Note: the PDK is modified. The flow below ran on IHP SG13G2 with a modified .lib file, in which the cells' delays, pin capacitances and power were randomly rescaled. The results are therefore not those of the original IHP SG13G2. The other PDK files (.lef, .gds, wire RC) are unchanged.

===== config.mk =====
export PLATFORM = ihp-sg13g2
export DESIGN_NAME = seg7_scan_decoder
export DESIGN_NICKNAME = d
export VERILOG_FILES = /design/src/rtl/seg7_pkg.sv /design/src/rtl/seg7_pattern_decoder.sv /design/src/rtl/seg7_scan_decoder.sv
export SDC_FILE = /design/constraint.sdc
export NUM_CORES = 1
export LEC_CHECK = 0
export BUFFER_PORTS_ARGS = -buffer_cell sg13g2_buf_4
export CORE_ASPECT_RATIO = 0.5
export CORE_MARGIN = 35
export CORE_UTILIZATION = 56
export DETAILED_ROUTE_END_ITERATION = 16
export LIB_FILES = /design/modified/sg13g2_stdcell_typ_1p20V_25C.lib
export PLACE_DENSITY = 0.79
export SKIP_CTS_REPAIR_TIMING = 1
export SLEW_MARGIN = 25
export SYNTH_ARGS = -nofsm -noshare
export SYNTH_HDL_FRONTEND = slang
export SYNTH_HIERARCHICAL = 1
export SYNTH_SLANG_ARGS = --single-unit
export TNS_END_PERCENT = 10

===== constraint.sdc =====
create_clock -name clk -period 1.1 [get_ports clk]
set_input_delay 0.055 -clock clk [delete_from_list [all_inputs] [get_ports clk]]
set_output_delay 0.055 -clock clk [all_outputs]
set_load 0.01 [all_outputs]

===== src/rtl/seg7_pkg.sv =====
// rtl/seg7_pkg.sv - shared 7-segment glyph table and scan-decoder types
// Contents:
//   SEG7_GLYPH[0:15]  active-low segment pattern (bit6..0 = g..a) for hex digit 0..F
//   SEG7_BLANK        all segments off
//   scan_state_t      capture FSM states of the scan decoder
package seg7_pkg;

    localparam logic [6:0] SEG7_BLANK = 7'h7F;

    localparam logic [6:0] SEG7_GLYPH [0:15] = '{
        7'h40, 7'h79, 7'h24, 7'h30, 7'h19, 7'h12, 7'h02, 7'h78,
        7'h00, 7'h10, 7'h08, 7'h03, 7'h27, 7'h21, 7'h06, 7'h0E
    };

    typedef enum logic [1:0] {
        ST_IDLE,
        ST_SETTLE,
        ST_HOLD
    } scan_state_t;

endpackage


===== src/rtl/seg7_pattern_decoder.sv =====
// rtl/seg7_pattern_decoder.sv - combinational 7-segment pattern to hex nibble decoder
// Ports:
//   pattern  in   7  active-low segment pattern, bit6..0 = g..a
//   nibble   out  4  decoded hex value (0 for blank or illegal patterns)
//   err      out  1  pattern is neither a glyph nor blank
//   blank    out  1  pattern is all segments off
import seg7_pkg::*;

module seg7_pattern_decoder (
    input  logic [6:0] pattern,
    output logic [3:0] nibble,
    output logic       err,
    output logic       blank
);

    always_comb begin
        nibble = 4'h0;
        err    = 1'b1;
        blank  = 1'b0;
        if (pattern == SEG7_BLANK) begin
            err   = 1'b0;
            blank = 1'b1;
        end else begin
            for (int i = 0; i < 16; i++) begin
                if (pattern == SEG7_GLYPH[i]) begin
                    nibble = 4'(i);
                    err    = 1'b0;
                end
            end
        end
    end

endmodule


===== src/rtl/seg7_scan_decoder.sv =====
// rtl/seg7_scan_decoder.sv - multiplexed 7-segment display reader with frame assembly
// Ports:
//   clk            in   1             rising-edge clock
//   rst_n          in   1             asynchronous active-low reset
//   seg_n          in   7             segment bus, bit6..0 = g..a, 0 = lit
//   an_n           in   NUM_DIGITS    digit strobes, one-hot-low selects a digit
//   value_o        out  4*NUM_DIGITS  digit i nibble at [4i+3:4i]
//   digit_err_o    out  NUM_DIGITS    digit i showed an illegal pattern
//   blank_o        out  NUM_DIGITS    digit i was blank
//   frame_valid_o  out  1             one-cycle pulse when the outputs update
import seg7_pkg::*;

module seg7_scan_decoder #(
    parameter int NUM_DIGITS    = 4,
    parameter int SETTLE_CYCLES = 4
) (
    input  logic                    clk,
    input  logic                    rst_n,
    input  logic [6:0]              seg_n,
    input  logic [NUM_DIGITS-1:0]   an_n,
    output logic [4*NUM_DIGITS-1:0] value_o,
    output logic [NUM_DIGITS-1:0]   digit_err_o,
    output logic [NUM_DIGITS-1:0]   blank_o,
    output logic                    frame_valid_o
);

    localparam int BW = NUM_DIGITS + 7;
    localparam int CW = $clog2(SETTLE_CYCLES + 1);
    localparam int IW = (NUM_DIGITS > 1) ? $clog2(NUM_DIGITS) : 1;

    logic [BW-1:0] sync_q1, sync_q2, prev_q;
    logic [CW-1:0] stable_cnt;
    scan_state_t   state, state_next;

    logic [NUM_DIGITS-1:0]   an_s;
    logic [6:0]              seg_s;
    logic                    changed, settled, one_hot, capture, publish;
    logic [IW-1:0]           digit_idx;
    logic [3:0]              zero_cnt;
    logic [3:0]              dec_nibble;
    logic                    dec_err, dec_blank;
    logic [NUM_DIGITS-1:0]   seen, seen_next;
    logic [4*NUM_DIGITS-1:0] shadow_value;
    logic [NUM_DIGITS-1:0]   shadow_err, shadow_blank;

    assign an_s    = sync_q2[BW-1:7];
    assign seg_s   = sync_q2[6:0];
    assign changed = (sync_q2 != prev_q);
    // The capture fires in the cycle whose count update would reach SETTLE_CYCLES.
    assign settled = !changed && (stable_cnt >= CW'(SETTLE_CYCLES - 1));
    assign publish = &seen;

    always_comb begin
        zero_cnt  = 4'd0;
        digit_idx = '0;
        for (int i = 0; i < NUM_DIGITS; i++) begin
            if (!an_s[i]) begin
                zero_cnt  = zero_cnt + 4'd1;
                digit_idx = IW'(i);
            end
        end
        one_hot = (zero_cnt == 4'd1);
    end

    seg7_pattern_decoder u_decoder (
        .pattern (seg_s),
        .nibble  (dec_nibble),
        .err     (dec_err),
        .blank   (dec_blank)
    );

    always_comb begin
        state_next = state;
        capture    = 1'b0;
        case (state)
            ST_IDLE: begin
                if (one_hot) state_next = ST_SETTLE;
            end
            ST_SETTLE: begin
                if (!one_hot) begin
                    state_next = ST_IDLE;
                end else if (settled) begin
                    capture    = 1'b1;
                    state_next = ST_HOLD;
                end
            end
            ST_HOLD: begin
                if (changed) state_next = one_hot ? ST_SETTLE : ST_IDLE;
            end
            default: state_next = ST_IDLE;
        endcase
    end

    // A digit seen twice before the frame completes starts a new frame from that digit.
    always_comb begin
        seen_next = seen;
        if (publish) begin
            seen_next = '0;
        end else if (capture) begin
            if (seen[digit_idx]) seen_next = '0;
            seen_next[digit_idx] = 1'b1;
        end
    end

    always_ff @(posedge clk or negedge rst_n) begin
        if (!rst_n) begin
            sync_q1       <= '0;
            sync_q2       <= '0;
            prev_q        <= '0;
            stable_cnt    <= '0;
            state         <= ST_IDLE;
            seen          <= '0;
            shadow_value  <= '0;
            shadow_err    <= '0;
            shadow_blank  <= '0;
            value_o       <= '0;
            digit_err_o   <= '0;
            blank_o       <= '0;
            frame_valid_o <= 1'b0;
        end else begin
            sync_q1 <= {an_n, seg_n};
            sync_q2 <= sync_q1;
            prev_q  <= sync_q2;
            if (changed) begin
                stable_cnt <= '0;
            end else if (stable_cnt != CW'(SETTLE_CYCLES)) begin
                stable_cnt <= stable_cnt + 1'b1;
            end
            state <= state_next;
            seen  <= seen_next;
            if (capture) begin
                shadow_value[{digit_idx, 2'b00} +: 4] <= dec_nibble;
                shadow_err[digit_idx]                 <= dec_err;
                shadow_blank[digit_idx]               <= dec_blank;
            end
            frame_valid_o <= publish;
            if (publish) begin
                value_o     <= shadow_value;
                digit_err_o <= shadow_err;
                blank_o     <= shadow_blank;
            end
        end
    end

endmodule


===== ihp-sg13g2_excerpts/config.mk =====
# Excerpt of ihp-sg13g2/config.mk
# A value set with ?= is a default, which the design's own settings replace.
export DONT_USE_CELLS += \
sg13g2_lgcp_1 \
sg13g2_sighold \
sg13g2_slgcp_1 \
sg13g2_dfrbp_2
export MIN_ROUTING_LAYER    ?= Metal2
export MAX_ROUTING_LAYER    ?= Metal5

===== ihp-sg13g2_excerpts/tech.lef =====
# Excerpt of ihp-sg13g2/lef/sg13g2_tech.lef
LAYER Metal2
  TYPE ROUTING ;
  DIRECTION VERTICAL ;
  PITCH 0.48 ;
  WIDTH 0.20 ;
END Metal2
LAYER Metal3
  TYPE ROUTING ;
  DIRECTION HORIZONTAL ;
  PITCH 0.42 ;
  WIDTH 0.20 ;
END Metal3
LAYER Metal4
  TYPE ROUTING ;
  DIRECTION VERTICAL ;
  PITCH 0.48 ;
  WIDTH 0.20 ;
END Metal4
LAYER Metal5
  TYPE ROUTING ;
  DIRECTION HORIZONTAL ;
  PITCH 0.42 ;
  WIDTH 0.20 ;
END Metal5
# Excerpt of ihp-sg13g2/lef/sg13g2_stdcell.lef
SITE CoreSite
  CLASS CORE ;
  SIZE 0.48 BY 3.78 ;
END CoreSite

===== ihp-sg13g2_excerpts/setRC.tcl =====
# Excerpt of ihp-sg13g2/setRC.tcl
# kohm/um and pF/um, for estimates until the routed wires are extracted.
set_layer_rc -layer Metal2 -resistance 2.53519E-03 -capacitance 1.69121E-04
set_layer_rc -layer Metal3 -resistance 1.54329E-03 -capacitance 1.82832E-04
set_layer_rc -layer Metal4 -resistance 6.31424E-04 -capacitance 1.66454E-04
set_layer_rc -layer Metal5 -resistance 6.84051E-04 -capacitance 8.57431E-05
set_wire_rc -signal -resistance 2.07259E-03 -capacitance 1.73072E-04
set_wire_rc -clock -resistance 2.48603E-03 -capacitance 1.44812E-04

===== ihp-sg13g2_excerpts/modified/cells.lib =====
/* Modified .lib (not the original IHP SG13G2 values) */
/* Excerpt of the modified library that the flow read. Cells: for some kinds of gate, the type with
   the most instances after synthesis of run 1. Some cells of the worst setup path after synthesis
   of run 1 are included. Delay tables are given for some arcs of that path, cut to the rows and
   columns near its slews and loads. Where several tables fit an arc's edges, the slowest sets its
   delay; tables that set no delay on this path are left out. The other tables are samples, cut to
   their first index points. Everything else is left out. */
/* /design/modified/sg13g2_stdcell_typ_1p20V_25C.lib (modified) */
library (sg13g2_stdcell_typ_1p20V_25C) {
  delay_model : table_lookup;
  capacitive_load_unit (1,pf);
  leakage_power_unit : "1pW";
  time_unit : "1ns";
  voltage_unit : "1V";
  nom_voltage : 1.2;
  power_lut_template (POWER_7x7ds1) {
    variable_1 : input_transition_time;
    variable_2 : total_output_net_capacitance;
  }
  lu_table_template (TIMING_DELAY_7x7ds1) {
    variable_1 : input_net_transition;
    variable_2 : total_output_net_capacitance;
  }
  power_lut_template (passive_POWER_7x1ds1) {
    variable_1 : input_transition_time;
  }
  cell (sg13g2_a22oi_1) {
    area : 10.8486;
    cell_leakage_power : 280.507;
    pin (Y) {
      direction : "output";
      function : "!((A1*A2)+(B1*B2))";
      timing () {
        related_pin : "A1";
        timing_sense : negative_unate;
        timing_type : combinational;
        cell_rise (TIMING_DELAY_7x7ds1) {
          index_1 ("0.0186, 0.0966, 0.174");
          index_2 ("0.001, 0.0234, 0.039");
          values ( \
            "0.0356897, 0.122463, 0.181989", \
            "0.0541385, 0.144445, 0.204217", \
            "0.0651093, 0.162742, 0.223049" \
          );
        }
      }
    }
    pin (A1) {
      direction : "input";
      capacitance : 0.00291739;
    }
    pin (A2) {
      direction : "input";
      capacitance : 0.00290995;
    }
    pin (B1) {
      direction : "input";
      capacitance : 0.0028556;
    }
    pin (B2) {
      direction : "input";
      capacitance : 0.00283447;
    }
  }
  cell (sg13g2_and2_1) {
    area : 9.072;
    cell_leakage_power : 262.835;
    pin (X) {
      direction : "output";
      function : "(A*B)";
      timing () {
        related_pin : "A";
        timing_sense : positive_unate;
        timing_type : combinational;
        cell_rise (TIMING_DELAY_7x7ds1) {
          index_1 ("0.0186, 0.0966, 0.174");
          index_2 ("0.001, 0.0234");
          values ( \
            "0.0477342, 0.097259", \
            "0.0709108, 0.121136", \
            "0.0861199, 0.13694" \
          );
        }
      }
    }
    pin (A) {
      direction : "input";
      capacitance : 0.00249171;
    }
    pin (B) {
      direction : "input";
      capacitance : 0.0024854;
    }
  }
  cell (sg13g2_buf_16) {
    area : 45.36;
    pin (X) {
      direction : "output";
      function : "A";
      timing () {
        related_pin : "A";
        timing_sense : positive_unate;
        timing_type : combinational;
        cell_fall (TIMING_DELAY_7x7ds1) {
          index_1 ("0.0186, 0.0966");
          index_2 ("0.001, 0.3744, 0.624");
          values ( \
            "0.0448173, 0.0919876, 0.117372", \
            "0.0711115, 0.1192, 0.144522" \
          );
        }
      }
    }
    pin (A) {
      direction : "input";
      capacitance : 0.0129579;
    }
  }
  cell (sg13g2_buf_8) {
    area : 23.5872;
    cell_leakage_power : 900.497;
    pin (X) {
      direction : "output";
      function : "A";
    }
    pin (A) {
      direction : "input";
      capacitance : 0.00650999;
    }
  }
  cell (sg13g2_dfrbpq_1) {
    area : 48.9888;
    cell_leakage_power : 678.986;
    pin (Q) {
      direction : "output";
      function : "IQ";
      timing () {
        related_pin : "CLK";
        timing_sense : non_unate;
        timing_type : rising_edge;
        cell_fall (TIMING_DELAY_7x7ds1) {
          index_1 ("0.0186, 0.0966");
          index_2 ("0.001, 0.0234, 0.039");
          values ( \
            "0.0802282, 0.108741, 0.12674", \
            "0.0997849, 0.128364, 0.146434" \
          );
        }
      }
    }
    pin (CLK) {
      direction : "input";
      capacitance : 0.00235423;
      internal_power () {
        rise_power (passive_POWER_7x1ds1) {
          index_1 ("0.0186, 0.0966, 0.174");
          values ( \
            "0.0106049, 0.0102341, 0.0102594" \
          );
        }
      }
    }
    pin (D) {
      direction : "input";
      capacitance : 0.00120668;
    }
    pin (RESET_B) {
      direction : "input";
      capacitance : 0.00432366;
    }
    ff (IQ,IQN) {
      clear : "RESET_B'";
      clocked_on : "CLK";
      next_state : "D";
    }
  }
  cell (sg13g2_inv_1) {
    area : 5.4432;
    cell_leakage_power : 114.036;
    pin (Y) {
      direction : "output";
      function : "!(A)";
      timing () {
        related_pin : "A";
        timing_sense : negative_unate;
        timing_type : combinational;
        cell_rise (TIMING_DELAY_7x7ds1) {
          index_1 ("0.0186, 0.0966");
          index_2 ("0.001, 0.0234");
          values ( \
            "0.0127501, 0.0526361", \
            "0.0246967, 0.078975" \
          );
        }
      }
    }
    pin (A) {
      direction : "input";
      capacitance : 0.00229396;
    }
  }
  cell (sg13g2_mux2_1) {
    area : 18.144;
    cell_leakage_power : 472.971;
    pin (X) {
      direction : "output";
      function : "(!S*A0)+(S*A1)";
      timing () {
        related_pin : "S";
        timing_sense : negative_unate;
        timing_type : combinational;
        when : "(A0 * !A1)";
        cell_fall (TIMING_DELAY_7x7ds1) {
          index_1 ("0.174, 0.3294");
          index_2 ("0.001, 0.0234, 0.039");
          values ( \
            "0.158478, 0.212505, 0.242352", \
            "0.183501, 0.237606, 0.26737" \
          );
        }
      }
      internal_power () {
        related_pin : "S";
        rise_power (POWER_7x7ds1) {
          index_1 ("0.0186, 0.0966");
          index_2 ("0.001, 0.0234, 0.039");
          values ( \
            "0.0131613, 0.0137132, 0.0137531", \
            "0.0130289, 0.0135528, 0.0136374" \
          );
        }
      }
    }
    pin (A0) {
      direction : "input";
      capacitance : 0.00205761;
    }
    pin (A1) {
      direction : "input";
      capacitance : 0.00213461;
    }
    pin (S) {
      direction : "input";
      capacitance : 0.00373723;
    }
  }
  cell (sg13g2_nand2_1) {
    area : 7.2576;
    cell_leakage_power : 187.677;
    pin (Y) {
      direction : "output";
      function : "!(A*B)";
    }
    pin (A) {
      direction : "input";
      capacitance : 0.0023376;
    }
    pin (B) {
      direction : "input";
      capacitance : 0.00241228;
    }
  }
  cell (sg13g2_nand4_1) {
    area : 10.8864;
    pin (Y) {
      direction : "output";
      function : "!(A*B*C*D)";
      timing () {
        related_pin : "B";
        timing_sense : negative_unate;
        timing_type : combinational;
        cell_fall (TIMING_DELAY_7x7ds1) {
          index_1 ("0.0186, 0.0966, 0.174");
          index_2 ("0.001, 0.0234, 0.039");
          values ( \
            "0.0484318, 0.169455, 0.252642", \
            "0.0660311, 0.191233, 0.274828", \
            "0.0785645, 0.211885, 0.296094" \
          );
        }
      }
    }
    pin (A) {
      direction : "input";
      capacitance : 0.00232553;
    }
    pin (B) {
      direction : "input";
      capacitance : 0.00243838;
    }
    pin (C) {
      direction : "input";
      capacitance : 0.00245355;
    }
    pin (D) {
      direction : "input";
      capacitance : 0.00242947;
    }
  }
  cell (sg13g2_nor2_1) {
    area : 7.2576;
    cell_leakage_power : 122.727;
    pin (Y) {
      direction : "output";
      function : "!(A+B)";
    }
    pin (A) {
      direction : "input";
      capacitance : 0.00291905;
    }
    pin (B) {
      direction : "input";
      capacitance : 0.0028023;
    }
  }
  cell (sg13g2_nor4_2) {
    area : 21.7728;
    pin (Y) {
      direction : "output";
      function : "!(A+B+C+D)";
      timing () {
        related_pin : "A";
        timing_sense : negative_unate;
        timing_type : combinational;
        cell_rise (TIMING_DELAY_7x7ds1) {
          index_1 ("0.0186, 0.0966, 0.174");
          index_2 ("0.001, 0.0468");
          values ( \
            "0.083403, 0.289585", \
            "0.102495, 0.30909", \
            "0.114986, 0.32374" \
          );
        }
      }
    }
    pin (A) {
      direction : "input";
      capacitance : 0.00552852;
    }
    pin (B) {
      direction : "input";
      capacitance : 0.00548847;
    }
    pin (C) {
      direction : "input";
      capacitance : 0.00544518;
    }
    pin (D) {
      direction : "input";
      capacitance : 0.00531261;
    }
  }
  cell (sg13g2_o21ai_1) {
    area : 9.072;
    cell_leakage_power : 211.489;
    pin (Y) {
      direction : "output";
      function : "!((A1+A2)*B1)";
      timing () {
        related_pin : "A1";
        timing_sense : negative_unate;
        timing_type : combinational;
        cell_rise (TIMING_DELAY_7x7ds1) {
          index_1 ("0.0186, 0.0966");
          index_2 ("0.001, 0.0234");
          values ( \
            "0.0541416, 0.181138", \
            "0.0772321, 0.207386" \
          );
        }
      }
    }
    pin (A1) {
      direction : "input";
      capacitance : 0.00242752;
    }
    pin (A2) {
      direction : "input";
      capacitance : 0.00240523;
    }
    pin (B1) {
      direction : "input";
      capacitance : 0.00231093;
    }
  }
  cell (sg13g2_or2_1) {
    area : 9.072;
    cell_leakage_power : 275.748;
    pin (X) {
      direction : "output";
      function : "(A+B)";
      timing () {
        related_pin : "A";
        timing_sense : positive_unate;
        timing_type : combinational;
        cell_rise (TIMING_DELAY_7x7ds1) {
          index_1 ("0.0186, 0.0966, 0.174");
          index_2 ("0.001, 0.0234");
          values ( \
            "0.0394567, 0.0856387", \
            "0.0654713, 0.11202", \
            "0.0822479, 0.129405" \
          );
        }
      }
    }
    pin (A) {
      direction : "input";
      capacitance : 0.0017775;
    }
    pin (B) {
      direction : "input";
      capacitance : 0.00165393;
    }
  }
  cell (sg13g2_xor2_1) {
    area : 14.5152;
    cell_leakage_power : 447.257;
    pin (X) {
      direction : "output";
      function : "(A^B)";
      timing () {
        related_pin : "A";
        timing_sense : positive_unate;
        timing_type : combinational;
        when : "!B";
        cell_fall (TIMING_DELAY_7x7ds1) {
          index_1 ("0.0186, 0.0966, 0.174");
          index_2 ("0.001, 0.0234");
          values ( \
            "0.0543473, 0.0924978", \
            "0.0722808, 0.11106", \
            "0.0843343, 0.124188" \
          );
        }
      }
      internal_power () {
        related_pin : "B";
        rise_power (POWER_7x7ds1) {
          index_1 ("0.0186, 0.0966");
          index_2 ("0.001, 0.0234, 0.039");
          values ( \
            "0.00920272, 0.00866047, 0.00838013", \
            "0.00830023, 0.00822833, 0.0080472" \
          );
        }
      }
    }
    pin (A) {
      direction : "input";
      capacitance : 0.00580272;
    }
    pin (B) {
      direction : "input";
      capacitance : 0.00518697;
    }
  }
}

# results with the modified .lib
The excerpt's cells in the synthesized netlist of run 1
{"cell_type": "dfrbpq_1", "count": 91, "area_um2": 4458.0}
{"cell_type": "mux2_1", "count": 50, "area_um2": 907.2}
{"cell_type": "nand2_1", "count": 15, "area_um2": 108.9}
{"cell_type": "xor2_1", "count": 13, "area_um2": 188.7}
{"cell_type": "nor2_1", "count": 10, "area_um2": 72.6}
{"cell_type": "o21ai_1", "count": 9, "area_um2": 81.6}
{"cell_type": "inv_1", "count": 8, "area_um2": 43.5}
{"cell_type": "nand4_1", "count": 6, "area_um2": 65.3}
{"cell_type": "a22oi_1", "count": 6, "area_um2": 65.1}
{"cell_type": "buf_8", "count": 5, "area_um2": 117.9}
{"cell_type": "nor4_2", "count": 4, "area_um2": 87.1}
{"cell_type": "and2_1", "count": 3, "area_um2": 27.2}
{"cell_type": "buf_16", "count": 2, "area_um2": 90.7}
{"cell_type": "or2_1", "count": 2, "area_um2": 18.1}
{"cell_type": "other types (20)", "count": 58, "area_um2": 624.2}
{"cell_type": "total", "count": 282, "area_um2": 6956.2}

Cell delays on the worst setup path before layout of run 1
OpenSTA, ideal clock, no wires.
{"block": "synth_path_start", "path_type": "flip-flop to flip-flop", "launch_clock_arrival_ns": 0.0000}
{"cell_type": "dfrbpq_1", "arc": "CLK -> Q", "edges": "rise -> fall", "input_slew_ns": 0.0000, "fanout": 2, "load_pF": 0.0140, "cell_delay_ns": 0.0920, "out_arrival_ns": 0.0920}
{"cell_type": "buf_16", "arc": "A -> X", "edges": "fall -> fall", "input_slew_ns": 0.0268, "fanout": 8, "load_pF": 0.0276, "cell_delay_ns": 0.0510, "out_arrival_ns": 0.1430}
{"cell_type": "xor2_1", "arc": "A -> X", "edges": "fall -> fall", "input_slew_ns": 0.0152, "fanout": 1, "load_pF": 0.0056, "cell_delay_ns": 0.0614, "out_arrival_ns": 0.2044}
{"cell_type": "nor4_2", "arc": "A -> Y", "edges": "fall -> rise", "input_slew_ns": 0.0327, "fanout": 4, "load_pF": 0.0100, "cell_delay_ns": 0.1276, "out_arrival_ns": 0.3320}
{"cell_type": "nand4_1", "arc": "B -> Y", "edges": "rise -> fall", "input_slew_ns": 0.1097, "fanout": 1, "load_pF": 0.0027, "cell_delay_ns": 0.0777, "out_arrival_ns": 0.4097}
{"cell_type": "buf_4", "arc": "A -> X", "edges": "fall -> fall", "input_slew_ns": 0.0551, "fanout": 5, "load_pF": 0.0165, "cell_delay_ns": 0.0645, "out_arrival_ns": 0.4742}
{"cell_type": "nor4_2", "arc": "D -> Y", "edges": "fall -> rise", "input_slew_ns": 0.0205, "fanout": 6, "load_pF": 0.0226, "cell_delay_ns": 0.1455, "out_arrival_ns": 0.6196}
{"cell_type": "mux2_1", "arc": "S -> X", "edges": "rise -> fall", "input_slew_ns": 0.1869, "fanout": 1, "load_pF": 0.0012, "cell_delay_ns": 0.1611, "out_arrival_ns": 0.7807}
{"block": "synth_capture", "t_arrival_ns": 0.7807, "required_ns": 1.0377, "path_slack_ns": 0.2570}

# results with the modified .lib
==> results of run 1 <==
==> state kept, by name (all words and copies together) (netlist names), 2 cells and up <==
register	cells
digit_err_o	4
state	2
seen	4
stable_cnt	3
shadow_err	4
shadow_blank	4
sync_q1	11
blank_o	4
value_o	16
shadow_value	16
prev_q	11
sync_q2	11
==> per-layer routing <==
layer / vias to the layer above / track usage (%) / routed length, µm
Metal5: - / 0 / 0
Metal2: 1065 / 10.5 / 5630
Metal4: 0 / 0 / 313
Metal3: 65 / 6.82 / 4600
Metal1: 1230 / - / -
==> final cells by class <==
cell class / instances / area [µm²] / share of cell area (%)
multi-input cells: 169 / 2170 / 26.0
repair buffers: 76 / 920 / 11.0
clock buffers: 17 / 749 / 8.95
inverters: 8 / 43.5 / 0.520
flip-flops and latches: 91 / 4460 / 53.3
clock inverters: 5 / 27.2 / 0.325
==> kinds of logic after synthesis <==
kind of cell	Yosys count	synth area share (%)
flip-flops	91	64.1
AND/OR/NAND/NOR	83	11.9
multiplexers	50	13.0
buffers and inverters	22	4.67
AO/OA/AOI/OAI	20	3.00
XOR/XNOR	16	3.34
==> cell usage after synthesis, types with 2 or more instances <==
cell / count / area (µm²)
dfrbpq_1: 91 / 4460
mux2_1: 50 / 907
nand2_1: 15 / 109
xor2_1: 13 / 189
nand3_1: 10 / 90.7
nor2_1: 10 / 72.6
o21ai_1: 9 / 81.6
inv_1: 8 / 43.5
nor2b_1: 8 / 72.6
nor3_1: 8 / 72.6
a22oi_1: 6 / 65.1
nand4_1: 6 / 65.3
buf_8: 5 / 118
buf_1: 4 / 29.0
nor4_2: 4 / 87.1
a21o_1: 3 / 38.1
and2_1: 3 / 27.2
buf_4: 3 / 43.5
nand2b_1: 3 / 27.2
nor4_1: 3 / 32.7
xnor2_1: 3 / 43.5
buf_16: 2 / 90.7
nand2_2: 2 / 21.8
nor3_2: 2 / 32.7
or2_1: 2 / 18.1
==> report_power, final <==
| group | switching (mW) | internal, mW |
|---|---|---|
| logic | 0.112 | 0.115 |
| registers | 0.0234 | 4.33 |
| clock network | 0.839 | 2.58 |
| total | 0.975 | 7.03 |
==> how the worst max path moves through the flow <==
stage                startpoint               end
floorplan           sync_q2[10]  shadow_value[11]
global placement     sync_q2[2]   shadow_value[9]
detailed placement   sync_q2[3]  shadow_value[10]
CTS                  sync_q2[3]  shadow_value[10]
global route         sync_q2[3]  shadow_value[10]
finish               sync_q2[3]  shadow_value[10]
==> stage by stage <==
stage                     setup slack, ps  instance area (µm²)
after CTS                            73.9                 8190
after floorplan                       257                 6960
after global routing                 14.8                 8370
after global placement                165                 7420
final                                61.8                 8370
after detailed placement             77.0                 7420
==> metrics.txt, run 1 <==
status complete, but fails checks; failing checks max-fanout violations; final net count 376; setup TNS 0 ps; flop2flop setup slack around 62 ps; max-slew violation count 0; #FFs+latches synth 91; first drt pass iteration count 4; r2r endpoint shadow_value[10]; Num Clock Sinks 91; detailed placement HPWL 8030 µm; worst-skew pair later-pin latency 180 ps; Max Fanout on Critical Path 6; Area growth, synth to finish 20.3%; CP top delay family simple AND/OR/NAND/NOR gates; Synth warnings 4; gate count after technology mapping 282; Finished Core Util about 70%; Mean Syn Cell Area 24.7 µm²; I/O pin cnt 38; CP Data Arrival Time 1150 ps; commonest cells after routing, fill and taps aside 91 x dfrbpq_1, 50 x mux2_1, 37 x buf_4, 28 x buf_1, 16 x buf_16; total global routing overflow 0; Layout Cells excl Fill 366; post-route minimum period 1040 ps; Core Area approximately 12000 µm²; critical path's largest stage delay 230 ps; worst-case reg-to-reg path depth 5; via count 2360; Worst Setup End Kind register; wire per inst 28.8 µm; Peak Freq about 0.96 GHz; Worst R2R Start sync_q2[3]; RePlAce Congestion 0.496; antenna violations before repair 0; first-pass GRT wire length 16100 µm; vias in the first global route around 2400; relative slew slack between 90% and 100%; clk_skew 2.66 ps; total track usage roughly 4.2%; Tot Pwr around 8 mW; Distinct cells, synth 34; CTS Root Cell buf_8; Post-Syn Area 6960 µm²; most common cell after layout, fill and taps aside dfrbpq_1; WP data required around 1200 ps; Well Taps 0; drt drc 0; antenna cells 0; RSZ-0062 raised after global routing false; Hold/Removal Path Class in2async; max-fanout violation count 1; Worst Path Buf+Inv 0; placed cell count 333; crit-path cells xor2_1, nor3_1, nand4_1, nor4_2, mux2_1; Die ar. 33900 µm²; Leak 398 nW; Post-synth top flop dfrbpq_1; Via density roughly 6.4; share of cells above drive strength 1 17.5%; Final ANT Viol Nets 0; # fillers 488; Routed WL approximately 11000 µm; sequential fraction of the synthesis area 64.1%; crit path launch type register; Crit Path Class reg2reg; peak supply drop 8450 µV; largest net degree at the start of global routing 17; Die Wd between 200 and 250 µm; Starting Density between 50% and 60%; clock-pin slew on the worst setup and hold paths 20 ps; die height 149 µm; PortBufs 37; max_cap viols 0; hold slack ~94 ps; TritonCTS clock tree done; CTS buffer count 17; DR iter-0 viols between 100 and 150; Least-Margin Pin Slew 250 ps; fin crit share 94.4%; Power Density about 960 nW/µm²; critical path's slowest cell nor4_2; deepest clock path buffer count 2; htree depth 4; Fin. Hold Viols 0; Core Rows 20; final setup fails 0; Synthesized Nets 295; number of stages on the worst setup path 5
Note: power is estimated with default switching activity, not from simulation.
==> run 2: changes to the inputs <==
--- a/config.mk
+++ b/config.mk
@@ -12,6 +12,7 @@
 export DETAILED_ROUTE_END_ITERATION = 16
 export LIB_FILES = /design/modified/sg13g2_stdcell_typ_1p20V_25C.lib
 export PLACE_DENSITY = 0.79
+export SETUP_SLACK_MARGIN = 0.5
 export SKIP_CTS_REPAIR_TIMING = 1
 export SLEW_MARGIN = 25
 export SYNTH_ARGS = -nofsm -noshare
# results with the modified .lib
==> run 2 against run 1 <==
Compared with the run above: the run still ends with max-fanout violations unresolved; register-to-register slack gained 190 ps; sequential share of layout area shrank 1.7 points; setup slack gained 190 ps; clock skew is essentially flat; sequential cell count is the same; power grew 2.0%; largest power group unchanged; largest cell class unchanged.
==> metrics.txt, run 2 (same netlist as run 1, synthesis figures left out) <==
largest net degree at the start of global routing 17; Die Wd 228 µm; TritonCTS clock tree done; final net count around 400; drt drc 0; CP Data Arrival Time 960 ps; Area growth, synth to finish 24.5%; share of cells above drive strength 1 just over 20%; Die ar. between 30000 and 40000 µm²; fin crit share 77.3%; CP top delay family simple AND/OR/NAND/NOR gates; Num Clock Sinks 91; Clk pwr share 43.5%; I/O pin cnt 38; total track usage under 10%; max-slew violation count 0; max_cap viols 0; DR iter-0 viols 150; critical path's largest stage delay 150 ps; Worst R2R Start sync_q2[4]; Well Taps 0; PortBufs 37; antenna violations before repair 0; wire per inst 27.6 µm; critical path's slowest cell nor4_2; die height about 150 µm; first-pass GRT wire length 15800 µm; Leak 386 nW; Worst Setup End Kind register; crit-path cells xor2_1, nor4_2, nand4_1, buf_2, nor3_2, buf_8, mux2_1; detailed placement HPWL 7930 µm; worst setup path startpoint sync_q2[4]; Starting Density 58.4%; total global routing overflow 0; status complete, but fails checks; Max Fanout on Critical Path 6; most common cell after layout, fill and taps aside dfrbpq_1; Peak Freq around 1.2 GHz; crit path launch type register; vias in the first global route 2437; Largest regs shadow_value x16, value_o x16; clock-pin slew on the worst setup and hold paths 20 ps; Power Density around 940 nW/µm²; first drt pass iteration count 4; Least-Margin Pin Slew 205 ps; commonest cells after routing, fill and taps aside 87 x dfrbpq_1, 50 x mux2_1, 47 x buf_1, 37 x buf_4, 16 x buf_16; antenna cells 0; Final ANT Viol Nets 0; final setup fails 0; peak supply drop 9250 µV; worst-skew pair later-pin latency 180 ps; CTS buffer count 17; final instance area 8660 µm²; relative slew slack 91.8%; worst-case reg-to-reg path depth 7; Core Rows 20; Routed WL 10900 µm; placed cell count between 300 and 400; setup TNS 0 ps; Fin. Hold Viols 0; failing checks max-fanout violations; Tot Pwr 8.16 mW; RSZ-0062 raised after global routing true; via count between 2000 and 2500; Worst Path Buf+Inv 2; Core Area 11900 µm²; switch share roughly an eighth; Layout Cells excl Fill 395; Crit Path Class reg2reg; htree depth 4; cell internal pwr a little over 7 mW; Area after DPL 7440 µm²; clk_skew 2.35 ps; WP data required 1210 ps; Hold/Removal Path Class in2async; CTS Root Cell buf_8; Reg power frac around 53%; max-fanout violation count 1; post-route minimum period roughly 850 ps; number of stages on the worst setup path 7; RePlAce Congestion 0.490; Comb power frac 3.0%; Via density 6.10; NetSw 0.995 mW; deepest clock path buffer count 2
-- run 2: cell count changes in the layout (fill, tap and decap cells not counted), moves of 4 or more --
cell      delta
nor3_2       +4
buf_2        +8
buf_1       +19
dfrbpq_2     +4
dfrbpq_1     -4
nor3_1       -4
-- run 2: power groups by stage --
stage / combinational [mW] / clock [mW] / sequential [mW]
2_1_floorplan: 0.139 / 0 / 4.37
3_3_place_gp: 0.191 / 0 / 4.38
3_5_place_dp: 0.199 / 0 / 4.38
4_1_cts: 0.200 / 3.60 / 4.36
5_1_grt: 0.264 / 3.71 / 4.36
6_report: 0.246 / 3.55 / 4.36
-- run 2: final cells by class --
cell class                      instances  area, µm²
Sequential cell                        91       4470
Fill cell                             445       3240
Multi-Input combinational cell        169       2200
Timing Repair Buffer                   95       1100
Clock buffer                           27        822
Inverter                                8       43.5
Clock inverter                          5       27.2
-- run 2: per-stage QoR --
step / util [%] / setup WS, ps / hold slack (ps)
floorplan: - / 268 / 71.8
global placement: 62.5 / 202 / 94.1
detailed placement: 62.5 / 173 / 94.2
CTS: 69.6 / 170 / -74.8
global route: 72.8 / 201 / 66.5
finish: 72.8 / 250 / 72.9
-- run 2: final timing paths --
path / endpoint / slack (ps)
worst min register to register: sync_q2[6] / 100
worst max-delay path: shadow_value[12] / 250
worst min-delay path: value_o[12] / 70
worst max register to register: shadow_value[12] / 250
min in group clk: sync_q2[6] / 100
max in group asynchronous: shadow_value[12] / 690
-- run 2: routing by layer --
metal   global-route usage [%]  wire length (µm)  vias up
Metal2                    10.2              5940     1083
Metal4                       0               223        0
Metal3                    6.78              4730       53
Metal1                       -                 -     1272
Metal5                       0                 0        -
==> run 3: changes to the inputs <==
==> constraint.sdc (replaced) <==
create_clock -name clk -period 0.8 [get_ports clk]
set_input_delay 0.04 -clock clk [delete_from_list [all_inputs] [get_ports clk]]
set_output_delay 0.04 -clock clk [all_outputs]
set_load 0.01 [all_outputs]
# results with the modified .lib
==> run 3 against run 2 <==
Compared with the run above: the flow finishes with violations (max-fanout violations, negative setup slack); non-clock buffer count is 16 higher; clock-buffer cell count stayed put; sequential share of layout area down 2.3 points; clock power up 39%; critical path type unchanged; highest routed layer unchanged.
==> metrics.txt, run 3 (same netlist as run 1, synthesis figures left out) <==
Die ar. 33900 µm²; Worst Setup End Kind register; Crit Path Class reg2reg; RSZ-0062 raised after global routing true; drt drc 0; Power Density around 1200 nW/µm²; Starting Density 58.4%; commonest cells after routing, fill and taps aside 72 x dfrbpq_1, 50 x mux2_1, 47 x buf_1, 27 x buf_8, 19 x dfrbpq_2; Well Taps 0; worst slack at placement -16.9 ps; Final ANT Viol Nets 0; clock-pin slew on the worst setup and hold paths 20 ps; Peak Freq about 1.2 GHz; status complete, but fails checks; first drt pass iteration count 4; Via density approximately 6; vias in the first global route 2589; deepest clock path buffer count 2; htree depth 4; PortBufs 37; post-route minimum period 825 ps; final setup fails 16; Core Rows 20; most common cell after layout, fill and taps aside dfrbpq_1; share of cells above drive strength 1 29.0%; Core Area 11900 µm²; antenna cells 0; Max Fanout on Critical Path 6; max_cap viols 0; Layout Cells excl Fill about 400; total global routing overflow 0; CP Data Arrival Time 940 ps; failing checks max-fanout violations, negative setup slack; Leak 370 nW; wire per inst just under 30 µm; Routed WL 11900 µm; WP data required about 910 ps; Tot Pwr 11.3 mW; worst-skew pair later-pin latency 180 ps; Num Clock Sinks 91; max-fanout violation count 1; final net count 411; TritonCTS clock tree done; relative slew slack slightly above 90%; total track usage under 10%; Least-Margin Pin Slew 180 ps; Fin. Hold Viols 0; placed cell count 362; clk_skew approximately 4.7 ps; flop2flop setup slack -20 ps; die height 149 µm; hold slack 59.6 ps; crit path launch type register; via count 2535; worst setup margin -24.6 ps; setup TNS -179 ps; antenna violations before repair 0; largest net degree at the start of global routing 17; CTS Root Cell buf_8; DR iter-0 viols 160; first-pass GRT wire length ~18000 µm; RePlAce Congestion 0.492; I/O pin cnt 38; Largest regs shadow_value x16, value_o x16; max-slew violation count 0; detailed placement HPWL 8510 µm; CTS buffer count 17; fin crit share 103%; Die Wd 228 µm; peak supply drop 15800 µV; Area growth, synth to finish 31.2%; Hold/Removal Path Class in2async
[run 3: cell count changes in the layout (fill, tap and decap cells not counted), sizes merged]
cell	delta
buf	+16
[run 3: cell type report]
cell class                 count  area, µm²
clock buffer                  27        822
clock inverter                 5       27.2
fill                         412       2780
inverter                       8       43.5
multi-input combinational    169       2240
sequential                    91       4490
timing repair buffer         111       1500
[run 3: routing by layer]
layer	part of all wire [%]	GRT usage, %	wire length (µm)	vias up
Metal5	0	0	0	-
Metal4	3.3	0	394	0
Metal3	40	7.24	4800	77
Metal2	56	11.5	6710	1152
Metal1	-	-	-	1306
[run 3: through the flow]
stage / utilization (%) / cell area [µm²]
after global placement: 64.2 / 7640
after global routing: 76.7 / 9130
after floorplan: - / 6960
final: 76.7 / 9130
after detailed placement: 64.2 / 7640
after CTS: 71.3 / 8490
[run 3: critical path: stages (launching register included)]
cell and delay, ps:
dfrbpq_2 90, xor2_1 60, nor4_2 130, buf_1 70
buf_2 50, and4_1 130, nand2_2 90, mux2_1 130
[run 3: worst paths after layout]
check | end | from | cells past startpoint
setup / recovery | shadow_blank[0] | sync_q2[10] | 7
hold / removal | shadow_value[0] | rst_n | 2
setup reg to reg | shadow_blank[0] | sync_q2[10] | 7
hold reg to reg | sync_q2[8] | sync_q1[8] | 0
max in group asynchronous | shadow_err[0] | rst_n | 2
min in group clk | sync_q2[8] | sync_q1[8] | 0
[run 3: where the power goes]
part           switching, mW  total, mW  internal [mW]
sequential            0.0207       5.98           5.96
clock                   1.22       4.93           3.72
combinational          0.189      0.386          0.197
